===== config.mk =====
export PLATFORM = ihp-sg13g2
export DESIGN_NAME = clk_div_ctrl_flat
export DESIGN_NICKNAME = d
export VERILOG_FILES = /design/src/rtl/clk_div_ctrl_if.sv /design/src/rtl/clk_div_ctrl.sv /design/src/flat_wrapper.sv
export SDC_FILE = /design/constraint.sdc
export NUM_CORES = 1
export LEC_CHECK = 0
export BUFFER_PORTS_ARGS = -buffer_cell sg13g2_buf_2
export CORE_ASPECT_RATIO = 0.5
export CORE_MARGIN = 17
export CORE_UTILIZATION = 53
export CTS_BUF_LIST = sg13g2_buf_8
export CTS_CLUSTER_DIAMETER = 50
export DETAILED_ROUTE_END_ITERATION = 6
export PLACE_DENSITY = 0.71
export SKIP_CTS_REPAIR_TIMING = 1
export SYNTH_ARGS = -nofsm -noshare
export SYNTH_HDL_FRONTEND = slang
export SYNTH_SLANG_ARGS = --single-unit

===== constraint.sdc =====
create_clock -name clk -period 3.3 [get_ports clk]
set_input_delay 0.165 -clock clk [delete_from_list [all_inputs] [get_ports clk]]
set_output_delay 0.165 -clock clk [all_outputs]
set_load 0.03 [all_outputs]

===== src/rtl/clk_div_ctrl_if.sv =====
// Control/status bundle for clk_div_ctrl. The optional period_cnt output
// exists only when CLK_DIV_CTRL_PERIOD_CNT_EN is defined.
interface clk_div_ctrl_if #(
    parameter int CNT_W = 16
);
    logic             enable;
    logic [CNT_W-1:0] div_val;
    logic             div_load;
    logic             div_ack;
    logic             clk_div;
    logic             tick;
    logic             busy;
`ifdef CLK_DIV_CTRL_PERIOD_CNT_EN
    logic [15:0]      period_cnt;

    modport master (
        output enable, div_val, div_load,
        input  div_ack, clk_div, tick, busy, period_cnt
    );
    modport slave (
        input  enable, div_val, div_load,
        output div_ack, clk_div, tick, busy, period_cnt
    );
`else
    modport master (
        output enable, div_val, div_load,
        input  div_ack, clk_div, tick, busy
    );
    modport slave (
        input  enable, div_val, div_load,
        output div_ack, clk_div, tick, busy
    );
`endif
endinterface


===== src/rtl/clk_div_ctrl.sv =====
// Run-time fabric clock divider controller: glitch-free ratio changes at period
// boundaries and clean start/stop. Optional macro: CLK_DIV_CTRL_PERIOD_CNT_EN.
module clk_div_ctrl #(
    parameter int CNT_W       = 16,
    parameter int DEFAULT_DIV = 4
) (
    input  logic           clk,
    input  logic           rst_n,
    clk_div_ctrl_if.slave  bus
);

    typedef enum logic [1:0] {
        IDLE      = 2'd0,
        RUN       = 2'd1,
        STOP_PEND = 2'd2
    } state_t;

    state_t           state, state_nx;
    logic [CNT_W-1:0] cnt, cnt_nx;
    logic [CNT_W-1:0] ratio, ratio_nx;
    logic [CNT_W-1:0] shadow, shadow_nx;
    logic             pending, pending_nx;
    logic             clk_div_q, clk_div_nx;
    logic             tick_q, tick_nx;
    logic             ack_q, ack_nx;

    logic [CNT_W-1:0] load_val;
    logic [CNT_W-1:0] eff_shadow;
    logic             eff_pending;
    logic             at_end;
    logic             run_nx;
    logic [CNT_W-1:0] half_nx;

    always_ff @(posedge clk or negedge rst_n) begin
        if (!rst_n) begin
            state     <= IDLE;
            cnt       <= '0;
            ratio     <= CNT_W'(DEFAULT_DIV);
            shadow    <= '0;
            pending   <= 1'b0;
            clk_div_q <= 1'b0;
            tick_q    <= 1'b0;
            ack_q     <= 1'b0;
        end else begin
            state     <= state_nx;
            cnt       <= cnt_nx;
            ratio     <= ratio_nx;
            shadow    <= shadow_nx;
            pending   <= pending_nx;
            clk_div_q <= clk_div_nx;
            tick_q    <= tick_nx;
            ack_q     <= ack_nx;
        end
    end

    always_comb begin
        state_nx   = state;
        cnt_nx     = cnt;
        ratio_nx   = ratio;
        shadow_nx  = shadow;
        pending_nx = pending;
        ack_nx     = 1'b0;

        load_val    = (bus.div_val < CNT_W'(2)) ? CNT_W'(2) : bus.div_val;
        // A load in the tick cycle joins the pending slot so it lands on this wrap.
        eff_pending = pending | bus.div_load;
        eff_shadow  = bus.div_load ? load_val : shadow;
        at_end      = (cnt == ratio - CNT_W'(1));

        case (state)
            IDLE: begin
                cnt_nx = '0;
                if (bus.div_load) begin
                    ratio_nx = load_val;
                    ack_nx   = 1'b1;
                end
                if (bus.enable)
                    state_nx = RUN;
            end
            RUN, STOP_PEND: begin
                if (at_end) begin
                    cnt_nx = '0;
                    if (eff_pending) begin
                        ratio_nx   = eff_shadow;
                        pending_nx = 1'b0;
                        ack_nx     = 1'b1;
                    end
                    state_nx = bus.enable ? RUN : IDLE;
                end else begin
                    cnt_nx     = cnt + CNT_W'(1);
                    shadow_nx  = eff_shadow;
                    pending_nx = eff_pending;
                    state_nx   = bus.enable ? RUN : STOP_PEND;
                end
            end
            default: begin
                state_nx = IDLE;
                cnt_nx   = '0;
            end
        endcase

        // Outputs are registered, so derive them from the values the counter takes next.
        run_nx     = (state_nx != IDLE);
        half_nx    = {1'b0, ratio_nx[CNT_W-1:1]} + {{(CNT_W-1){1'b0}}, ratio_nx[0]};
        clk_div_nx = run_nx && (cnt_nx < half_nx);
        tick_nx    = run_nx && (cnt_nx == ratio_nx - CNT_W'(1));
    end

    assign bus.clk_div = clk_div_q;
    assign bus.tick    = tick_q;
    assign bus.div_ack = ack_q;
    assign bus.busy    = (state != IDLE);

`ifdef CLK_DIV_CTRL_PERIOD_CNT_EN
    logic [15:0] period_cnt_q;

    always_ff @(posedge clk or negedge rst_n) begin
        if (!rst_n)
            period_cnt_q <= '0;
        else if (tick_q)
            period_cnt_q <= period_cnt_q + 16'd1;
    end

    assign bus.period_cnt = period_cnt_q;
`endif

endmodule


===== src/flat_wrapper.sv =====
// flat-port wrapper written by rule: the top's interface ports become plain ports
module clk_div_ctrl_flat 
#(
    parameter int CNT_W       = 16,
    parameter int DEFAULT_DIV = 4
)
  (clk, rst_n, bus_enable, bus_div_val, bus_div_load, bus_div_ack, bus_clk_div, bus_tick, bus_busy);
  clk_div_ctrl_if #(.CNT_W(CNT_W)) bus_i ();
  input  logic clk;
  input  logic rst_n;
  input wire logic [$bits(bus_i.enable)-1:0] bus_enable;
  input wire logic [$bits(bus_i.div_val)-1:0] bus_div_val;
  input wire logic [$bits(bus_i.div_load)-1:0] bus_div_load;
  output wire logic [$bits(bus_i.div_ack)-1:0] bus_div_ack;
  output wire logic [$bits(bus_i.clk_div)-1:0] bus_clk_div;
  output wire logic [$bits(bus_i.tick)-1:0] bus_tick;
  output wire logic [$bits(bus_i.busy)-1:0] bus_busy;
  assign bus_i.enable = bus_enable;
  assign bus_i.div_val = bus_div_val;
  assign bus_i.div_load = bus_div_load;
  assign bus_div_ack = bus_i.div_ack;
  assign bus_clk_div = bus_i.clk_div;
  assign bus_tick = bus_i.tick;
  assign bus_busy = bus_i.busy;
  clk_div_ctrl #(.CNT_W(CNT_W), .DEFAULT_DIV(DEFAULT_DIV)) u_core (.clk(clk), .rst_n(rst_n), .bus(bus_i));
endmodule

==> impl_results.md, run 1 <==
- Status: finished, final reports clean
- Relative slew slack: 84.96%
- FF-to-FF path depth: 18
- Chip height: 122.8 um
- H-tree Lvls: 3
- CP max stage delay: 0.27 ns
- TritonCTS Buffers: 9
- Max cap viols: 0
- Worst hold path type: input port to register
- Slew @ Worst Pin: 0.3771 ns
- CP Class: register to register
- Global-route wire length before repair: 27,010 um
- Clk Latency, worst-skew pair: 0.18 ns
- Final worst slack: 0.1800 ns
- NetSw: 566.8 uW
- P_leak: 411.0 nW
- Via density: 6.557
- Distinct cells, synth: 37
- CP max stage cell: or4_1
- Pre-CTS WS: 0.1035 ns
- Clock share of power: 18.1%
- Final #Nets: 672
- Initial antenna violation count: 0
- Clock buffer depth: 2
- Die X: 211.6 um
- I/O Pins: 24
- Clock sinks: 54
- Crit start category: register
- Hold depth: 2
- Initial Util: 56.76%
- RePlAce Congestion: 0.4522
- Sequential standard cell area: 2645 um^2
- Req. time, crit path: 3.34 ns
- Syn Area/Cell: 13.89 um^2
- Worst vdd ir: 4.067 mV
- Sequential Power Share: 52.3%
- Hold Slack: 0.1132 ns
- Arrival @ worst endpoint: 3.16 ns
- I/O Buffers: 23
- DP HPWL: 13,810 um
- Fin. max-slew vios: 0
- Vias: 4,275
- Max Fclk: 320.5 MHz
- # fillers: 802
- Setup crit end kind: register
- Rows: 22
- Core Box Area: 14,730 um^2
- Combined area of the multi-input logic cells: 5077 um^2
- Post-synthesis sequential area ratio: 31.64%
- Grt ovf: 0
- Max-fanout violation count: 0
- Combinational share of power: 29.6%
- DP Area: 8421 um^2
- Area Overhead vs Synth: 4.905%
- Pin count of the biggest net entering global routing: 9
- DRT antenna net count: 0
- Root Buffer: buf_8
- Share of cells above drive strength 1: 8.742%
- Post-Syn Area: 8361 um^2
- Final setup viols: 0
- CTS tree: done
- Pint: 1.463 mW
- Ys Warns: 1
- Total Wirelength: 16,920 um
- Die area: 25,990 um^2
- CP Max Fanout: 7
- 1st-pass router iterations: 5
- All-Layer GR Usage: 8.785%
- Mapped Cells: 602
- Critical Path, Cell by Cell: nor2_2 -> nand2_2 -> nor4_2 -> mux2_2 -> o21ai_1 -> nor4_2 -> buf_2 -> mux2_1 -> and2_1 -> inv_2 -> or4_1 -> nor4_2 -> nand4_1 -> or4_1 -> xor2_1 -> o21ai_1 -> o21ai_1 -> nor4_1
- Tapcell count: 0
- Drt wl/cell: 25.96 um
- Iter 0 DRT Violations: 220
- Vias in the first global route: 4,374
- Ant diodes: 0
- Most frequent cells in the layout: 63 x nor2_1, 59 x nand2_1, 54 x dfrbpq_1
- Post-layout instance area: 8771 um^2
- Crit path time final: 3.120 ns
- Post-synth net total: 622
- Most common cell after layout, fill and taps aside: nor2_1
- Power per standard cell area: 231.5 nW/um^2
- Post-synthesis register bit count: 54
- Final cycle utilization of the critical path: 94.54%
- Residual DRC: 0
- Sw frac: 27.92%
- Clock-pin slew on the worst setup and hold paths: 0.03 ns
- Max Clock Skew: 0.004169 ns
- Fin. Hold Viols: 0
cells by family (layout without fill, tap and decap cells):
| group | after synthesis | count (layout) | share of synthesized area (%) |
|---|---|---|---|
| AND/OR/NAND/NOR | 264 | 264 | 28.50 |
| XOR/XNOR | 52 | 52 | 9.029 |
| multiplexers | 44 | 44 | 9.593 |
| flip-flops | 54 | 54 | 31.64 |
| buffers and inverters | 75 | 125 | 7.813 |
| AO/OA/AOI/OAI | 113 | 113 | 13.43 |
layout make-up:
| cell class | count | share of cell area [%] |
|---|---|---|
| Clock inverter | 2 | 0.1241 |
| Inverter | 36 | 2.276 |
| Multi-Input combinational cell | 473 | 57.88 |
| Timing Repair Buffer | 78 | 7.137 |
| Clock buffer | 9 | 2.420 |
| Sequential cell | 54 | 30.16 |
cell usage after synthesis:
| cell type | n | share of area (%) |
|---|---|---|
| a21oi_1 | 29 | 3.1 |
| nor4_1 | 10 | 1.3 |
| nor3_2 | 2 | 0.39 |
| buf_1 | 21 | 1.8 |
| inv_2 | 1 | 0.087 |
| dfrbpq_1 | 54 | 32 |
| buf_8 | 7 | 2.0 |
| nand3_1 | 17 | 1.8 |
| and3_1 | 3 | 0.46 |
| nor2_1 | 64 | 5.6 |
| or3_1 | 2 | 0.30 |
| a21o_1 | 4 | 0.61 |
| nand3b_1 | 6 | 0.91 |
| xor2_1 | 20 | 3.5 |
| or2_1 | 15 | 1.6 |
| nor3_1 | 20 | 2.2 |
| nor4_2 | 5 | 1.3 |
| nand2b_1 | 12 | 1.3 |
| a22oi_1 | 19 | 2.5 |
| buf_2 | 4 | 0.43 |
| a221oi_1 | 9 | 1.6 |
| nor2b_2 | 1 | 0.15 |
| inv_1 | 35 | 2.3 |
| nand2_2 | 2 | 0.26 |
| xnor2_1 | 32 | 5.6 |
| mux2_2 | 2 | 0.48 |
| nand4_1 | 10 | 1.3 |
| buf_4 | 6 | 1.0 |
| mux2_1 | 42 | 9.1 |
| and2_1 | 11 | 1.2 |
| o21ai_1 | 52 | 5.6 |
| nand2_1 | 59 | 5.1 |
| nor2_2 | 3 | 0.39 |
| nor2b_1 | 14 | 1.5 |
| dlygate4sd1_1 | 1 | 0.17 |
| or4_1 | 7 | 1.2 |
| nand2b_2 | 1 | 0.17 |
worst max-delay path, delay by kind of cell (launching register included):
kind / cells / cell delay (ns)
compound gates: 3 / 0.32
xor+xnor: 1 / 0.11
buf+inv: 2 / 0.18
flops: 1 / 0.23
mux: 2 / 0.38
simple gates: 10 / 1.76
power by group through the flow:
stage	sequential [mW]	combinational, mW	clock [mW]
floorplan	1.04	0.484	0
global placement	1.07	0.564	0
detailed placement	1.07	0.573	0
CTS	1.06	0.577	0.374
global route	1.07	0.663	0.398
finish	1.06	0.601	0.367
layer usage:
layer	GRT usage, %	vias up	wire length [um]
Metal4	0.2880	6	567
Metal1	-	2209	-
Metal3	15.89	116	8322
Metal5	0.4128	-	228
Metal2	18.77	1944	7806
registers in the layout, indices dropped and copies added (netlist names):
register            cells
u_core.shadow          16
u_core.bus.div_ack      1
u_core.bus.clk_div      1
u_core.cnt             16
u_core.bus.tick         1
u_core.ratio           16
u_core.state            2
u_core.pending          1
metrics by stage:
step | power, mW | cells | TNS (ns) | util (%)
2_1_floorplan | 1.527 | 602 | 0 | -
3_3_place_gp | 1.631 | 628 | 0 | 57.17
3_5_place_dp | 1.641 | 628 | 0 | 57.17
4_1_cts | 2.011 | 639 | 0 | 58.68
5_1_grt | 2.130 | 652 | -0.03859 | 59.55
6_report | 2.030 | 652 | 0 | 59.55
final timing paths:
| kind | slack [ns] | startpoint | end |
|---|---|---|---|
| min | 0.11 | bus_enable | u_core.state[1] |
| min reg2reg | 0.29 | u_core.pending | u_core.pending |
| max | 0.18 | u_core.ratio[1] | u_core.bus.tick |
| max reg2reg | 0.18 | u_core.ratio[1] | u_core.bus.tick |
| max in group asynchronous | 2.50 | rst_n | u_core.ratio[8] |
| min in group asynchronous | 0.24 | rst_n | u_core.shadow[3] |
Note: power is estimated with default switching activity, not from simulation.
==> run 2: changes to the inputs <==
RECOVER_POWER = 25   (was not set)
==> run 2 against run 1 <==
Utilization barely moved. Clock skew is essentially flat. Sequential cell count stayed put. Clock-buffer cell count stayed put. Clock power about the same. Via count is 0.21% lower. Final cell count is the same. Cell area about the same. Critical path depth unchanged.
==> impl_results.md, run 2 (synthesized netlist as in run 1, its figures left out) <==
- All-Layer GR Usage: 8.785% (unchanged)
- I/O Pins: 24 (unchanged)
- Grt ovf: 0 (unchanged)
- Power per standard cell area: 231.4 nW/um^2 (was 231.5 nW/um^2)
- DP HPWL: 13,810 um (unchanged)
- Root Buffer: buf_8 (unchanged)
- Combinational share of power: 29.5% (was 29.6%)
- CTS tree: done (unchanged)
- Die area: 25,990 um^2 (unchanged)
- Via density: 6.543 (was 6.557)
- H-tree Lvls: 3 (unchanged)
- Area Overhead vs Synth: 4.883% (was 4.905%)
- Residual DRC: 0 (unchanged)
- Arrival @ worst endpoint: 3.16 ns (about the same)
- Pre-CTS WS: 0.1035 ns (unchanged)
- Crit start category: register (unchanged)
- Most frequent cells in the layout: 63 x nor2_1, 59 x nand2_1, 54 x dfrbpq_1 (unchanged)
- Rows: 22 (unchanged)
- Chip height: 122.8 um (unchanged)
- Req. time, crit path: 3.34 ns (about the same)
- Critical Path, Cell by Cell: xor2_1 -> mux2_1 -> nand4_1 -> a22oi_1 -> nand2b_1 -> nor4_2 -> buf_2 -> mux2_1 -> and2_1 -> inv_2 -> or4_1 -> nor4_2 -> nand4_1 -> or4_1 -> xor2_1 -> o21ai_1 -> o21ai_1 -> nor4_1 (was nor2_2 -> nand2_2 -> nor4_2 -> mux2_2 -> o21ai_1 -> nor4_2 -> buf_2 -> mux2_1 -> and2_1 -> inv_2 -> or4_1 -> nor4_2 -> nand4_1 -> or4_1 -> xor2_1 -> o21ai_1 -> o21ai_1 -> nor4_1)
- Final cycle utilization of the critical path: 94.68% (was 94.54%)
- Max-fanout violation count: 0 (unchanged)
- Iter 0 DRT Violations: 220 (unchanged)
- Pint: 1.463 mW (about the same)
- Global-route wire length before repair: 27,010 um (unchanged)
- Fin. max-slew vios: 0 (unchanged)
- Fin. Hold Viols: 0 (unchanged)
- DRT antenna net count: 0 (unchanged)
- CP max stage delay: 0.27 ns (about the same)
- Final worst slack: 0.1755 ns (was 0.1800 ns)
- Max Clock Skew: 0.004024 ns (was 0.004169 ns)
- P_leak: 411.3 nW (was 411.0 nW)
- Final #Nets: 672 (unchanged)
- Post-layout instance area: 8769 um^2 (was 8771 um^2)
- Clock sinks: 54 (unchanged)
- Worst hold path type: input port to register (unchanged)
- Worst vdd ir: 4.069 mV (was 4.067 mV)
- RePlAce Congestion: 0.4522 (unchanged)
- Max Fclk: 320.1 MHz (was 320.5 MHz)
- Initial Util: 56.76% (unchanged)
- Clk Latency, worst-skew pair: 0.18 ns (about the same)
- Core Box Area: 14,730 um^2 (unchanged)
- Ant diodes: 0 (unchanged)
- Max cap viols: 0 (unchanged)
- Final Core Density: 59.53% (was 59.55%)
- Vias in the first global route: 4,374 (unchanged)
- Relative slew slack: 84.92% (was 84.96%)
- Delay-heaviest family, CP: simple AND/OR/NAND/NOR gates (unchanged)
- Share of cells above drive strength 1: 8.589% (was 8.742%)
- Most common cell after layout, fill and taps aside: nor2_1 (unchanged)
- Hold Slack: 0.1131 ns (was 0.1132 ns)
- Sequential Power Share: 52.3% (about the same)
- Status: finished, final reports clean (unchanged)
- Clock buffer depth: 2 (unchanged)
- Sw frac: 27.89% (was 27.92%)
- CP max stage cell: or4_1 (unchanged)
- Top flop regs: u_core.cnt x16, u_core.ratio x16, u_core.shadow x16 (unchanged)
- NetSw: 565.9 uW (was 566.8 uW)
- CP Class: register to register (unchanged)
- Pin count of the biggest net entering global routing: 9 (unchanged)
- Initial antenna violation count: 0 (unchanged)
- Total Wirelength: 16,910 um (was 16,920 um)
- Clock share of power: 18.1% (about the same)
- I/O Buffers: 23 (unchanged)
- DP Area: 8421 um^2 (unchanged)
- Crit path time final: 3.124 ns (was 3.120 ns)
- TritonCTS Buffers: 9 (unchanged)
- Clock-pin slew on the worst setup and hold paths: 0.03 ns (about the same)
- Die X: 211.6 um (unchanged)
- Critical path buffers and inverters: 2 (unchanged)
- 1st-pass router iterations: 4 (was 5)
- Setup crit end kind: register (unchanged)
- Drt wl/cell: 25.93 um (was 25.96 um)
- Vias: 4,266 (was 4,275)
- Slew @ Worst Pin: 0.3781 ns (was 0.3771 ns)
- CP Max Fanout: 5 (was 7)
- Final setup viols: 0 (unchanged)
- Final total power: 2.029 mW (was 2.030 mW)
- Tapcell count: 0 (unchanged)
==> run 2: cell count changes in the layout (fill, tap and decap cells not counted) <==
| cell | change |
|---|---|
| buf_1 | +1 |
| buf_2 | -1 |
==> run 2: final cells by class <==
type / instances / area, um^2
Sequential cell: 54 / 2645
Fill cell: 801 / 5960
Multi-Input combinational cell: 473 / 5077
Inverter: 36 / 199.6
Timing Repair Buffer: 78 / 624.2
Clock buffer: 9 / 212.3
Clock inverter: 2 / 10.89
==> run 2: layer usage <==
metal	GRT usage [%]	wire length (um)
Metal5	0.4128	228
Metal4	0.2880	702
Metal3	15.89	8297
Metal2	18.77	7680
==> run 2: power groups by stage <==
stage          combinational, mW  sequential (mW)  clock [mW]
5_1_grt                    0.663             1.07       0.398
2_1_floorplan              0.484             1.04           0
3_5_place_dp               0.573             1.07           0
3_3_place_gp               0.564             1.07           0
4_1_cts                    0.577             1.06       0.374
6_report                   0.599             1.06       0.368
==> run 2: through the flow <==
step,std cells,setup TNS (ns)
floorplan,602,0
global placement,628,0
detailed placement,628,0
CTS,639,0
global route,652,-0.03859
finish,652,0
==> run 2: path summary, 6_finish.rpt <==
path	from	cells after the start	endpoint	slack, ns
max in group asynchronous	rst_n	3	u_core.ratio[8]	2.41
min reg2reg	u_core.pending	2	u_core.pending	0.29
max	u_core.ratio[6]	18	u_core.bus.tick	0.18
max reg2reg	u_core.ratio[6]	18	u_core.bus.tick	0.18
min	bus_enable	2	u_core.state[1]	0.11
min in group asynchronous	rst_n	1	u_core.shadow[3]	0.33
==> run 3: changes to the inputs <==
PLACE_DENSITY = not set   (was 0.71)
PLACE_DENSITY_LB_ADDON = 0.3   (was not set)
clock period = 2.8 ns   (was 3.3 ns; I/O delays follow)
==> run 3 against run 2 <==
The run now ends with setup timing unresolved. Non-clock buffer count rose by 90. Sequential share of layout area fell by 2.3 points. Combinational power rose by 36%. Clock skew barely moved. Setup slack got worse by 0.35 ns. Final cell count rose by 14%. Critical path type unchanged. Critical endpoint unchanged.
==> impl_results.md, run 3 (synthesized netlist as in run 1, its figures left out) <==
- Status: complete, but fails checks (was finished, final reports clean)
- Violated checks: setup timing
- I/O Pins: 24 (unchanged)
- Most common cell after layout, fill and taps aside: buf_1 (was nor2_1)
- Residual DRC: 0 (unchanged)
- # fillers: 794 (was 801)
- P_leak: 370.6 nW (was 411.3 nW)
- Tapcell count: 0 (unchanged)
- DRT antenna net count: 0 (unchanged)
- Sequential standard cell area: 2647 um^2 (was 2645 um^2)
- Max Fclk: 335.7 MHz (was 320.1 MHz)
- All-Layer GR Usage: 9.045% (was 8.785%)
- Fin. Hold Viols: 0 (unchanged)
- Clock sinks: 54 (unchanged)
- Arrival @ worst endpoint: 3.02 ns (was 3.16 ns)
- Ant diodes: 0 (unchanged)
- Global-route wire length before repair: 27,920 um (was 27,010 um)
- Crit path time final: 2.979 ns (was 3.124 ns)
- Core Box Area: 14,730 um^2 (unchanged)
- Crit start category: register (unchanged)
- Final setup viols: 2 (was 0)
- Via density: 6.183 (was 6.543)
- 1st-pass router iterations: 4 (unchanged)
- Initial antenna violation count: 0 (unchanged)
- Grt ovf: 0 (unchanged)
- I/O Buffers: 23 (unchanged)
- Max-fanout violation count: 0 (unchanged)
- Area Overhead vs Synth: 13.52% (was 4.883%)
- Setup crit end kind: register (unchanged)
- Final total power: 2.480 mW (was 2.029 mW)
- Slew @ Worst Pin: 0.3661 ns (was 0.3781 ns)
- Drt wl/cell: 23.98 um (was 25.93 um)
- DP HPWL: 14,250 um (was 13,810 um)
- Root Buffer: buf_8 (unchanged)
- TritonCTS Buffers: 9 (unchanged)
- Most frequent cells in the layout: 134 x buf_1, 63 x nor2_1, 58 x nand2_1 (was 63 x nor2_1, 59 x nand2_1, 54 x dfrbpq_1)
- Final worst slack: -0.1792 ns (was 0.1755 ns)
- Power per standard cell area: 261.3 nW/um^2 (was 231.4 nW/um^2)
- Metal3 wire length: 8645 um (was 8297 um)
- Iter 0 DRT Violations: 240 (was 220)
- CP Class: register to register (unchanged)
- Max cap viols: 0 (unchanged)
- Top flop regs: u_core.cnt x16, u_core.ratio x16, u_core.shadow x16 (unchanged)
- Post-Layout Cell Count: 742 (was 652)
- Die X: 211.6 um (unchanged)
- H-tree Lvls: 3 (unchanged)
- Pin count of the biggest net entering global routing: 9 (unchanged)
- Chip height: 122.8 um (unchanged)
- Share of cells above drive strength 1: 9.569% (was 8.589%)
- Req. time, crit path: 2.84 ns (was 3.34 ns)
- Clock buffer depth: 2 (unchanged)
- CTS tree: done (unchanged)
- RePlAce Congestion: 0.4564 (was 0.4522)
- Worst hold path type: input port to register (unchanged)
- Combined area of the multi-input logic cells: 5111 um^2 (was 5077 um^2)
- Vias in the first global route: 4,661 (was 4,374)
- Relative slew slack: 85.40% (was 84.92%)
- Vias: 4,588 (was 4,266)
- Hold Slack: 0.08052 ns (was 0.1131 ns)
- Clock-pin slew on the worst setup and hold paths: 0.03 ns (about the same)
- Total Wirelength: 17,800 um (was 16,910 um)
- Final #Nets: 762 (was 672)
- Final cycle utilization of the critical path: 106.4% (was 94.68%)
- Worst vdd ir: 2.653 mV (was 4.069 mV)
- DP Cell Count: 713 (was 628)
- Initial Util: 56.76% (unchanged)
- Rows: 22 (unchanged)
- Fin. max-slew vios: 0 (unchanged)
- Routed wire length on Metal4: 457 um (was 702 um)
- Wire length on Metal2: 8692 um (was 7680 um)
- CP Max Fanout: 5 (unchanged)
- RSZ-0062 raised after global routing: yes
- Clk Latency, worst-skew pair: 0.18 ns (about the same)
- Max Clock Skew: 0.003525 ns (was 0.004024 ns)
- Die area: 25,990 um^2 (unchanged)
## run 3: per-stage QoR
stage	instance area (um^2)	TNS (ns)	util [%]	setup slack [ns]
after global placement	9083	-0.2171	61.67	-0.1307
after floorplan	8375	-0.07001	-	-0.07001
after global routing	9491	-0.7602	64.44	-0.3822
final	9491	-0.3488	64.44	-0.1792
after CTS	9306	-0.4167	63.18	-0.2139
after detailed placement	9083	-0.3673	61.67	-0.1909
## run 3: worst max-delay path, cell delays in order (launching register included)
cell,delay (ns)
dfrbpq_2,0.19
nor2b_2,0.11
nand2_2,0.12
nor4_2,0.21
mux2_2,0.16
o21ai_1,0.09
or4_1,0.30
a221oi_1,0.29
nor2_2,0.08
or4_1,0.21
nor4_2,0.18
nand4_1,0.20
or4_1,0.27
buf_1,0.09
mux2_1,0.13
o21ai_1,0.07
nor4_1,0.12
## run 3: path summary, 6_finish.rpt
path / startpoint / end / slack, ns / cells after the start
max: u_core.ratio[2] / u_core.bus.tick / -0.18 / 16
min: bus_enable / u_core.state[1] / 0.08 / 2
max reg2reg: u_core.ratio[2] / u_core.bus.tick / -0.18 / 16
min reg2reg: u_core.shadow[0] / u_core.shadow[0] / 0.29 / 2
max in group asynchronous: rst_n / u_core.ratio[4] / 1.85 / 4
min in group asynchronous: rst_n / u_core.shadow[15] / 0.20 / 1
## run 3: final cells by class
type / instances / area share (%)
multi-input combinational: 473 / 53.85
sequential: 54 / 27.89
clock inverter: 2 / 0.1147
timing repair buffer: 168 / 13.82
inverter: 36 / 2.084
clock buffer: 9 / 2.237
## run 3: power breakdown
| part | internal [mW] | total, mW | switching (mW) |
|---|---|---|---|
| clock | 0.239 | 0.432 | 0.193 |
| sequential | 1.18 | 1.24 | 0.0523 |
| combinational | 0.359 | 0.812 | 0.453 |
## run 3: per-layer routing
metal	share of wire [%]	global-route usage (%)
Metal2	49	20.40
Metal4	2.6	0.2203
Metal5	0	0
Metal3	49	16.01
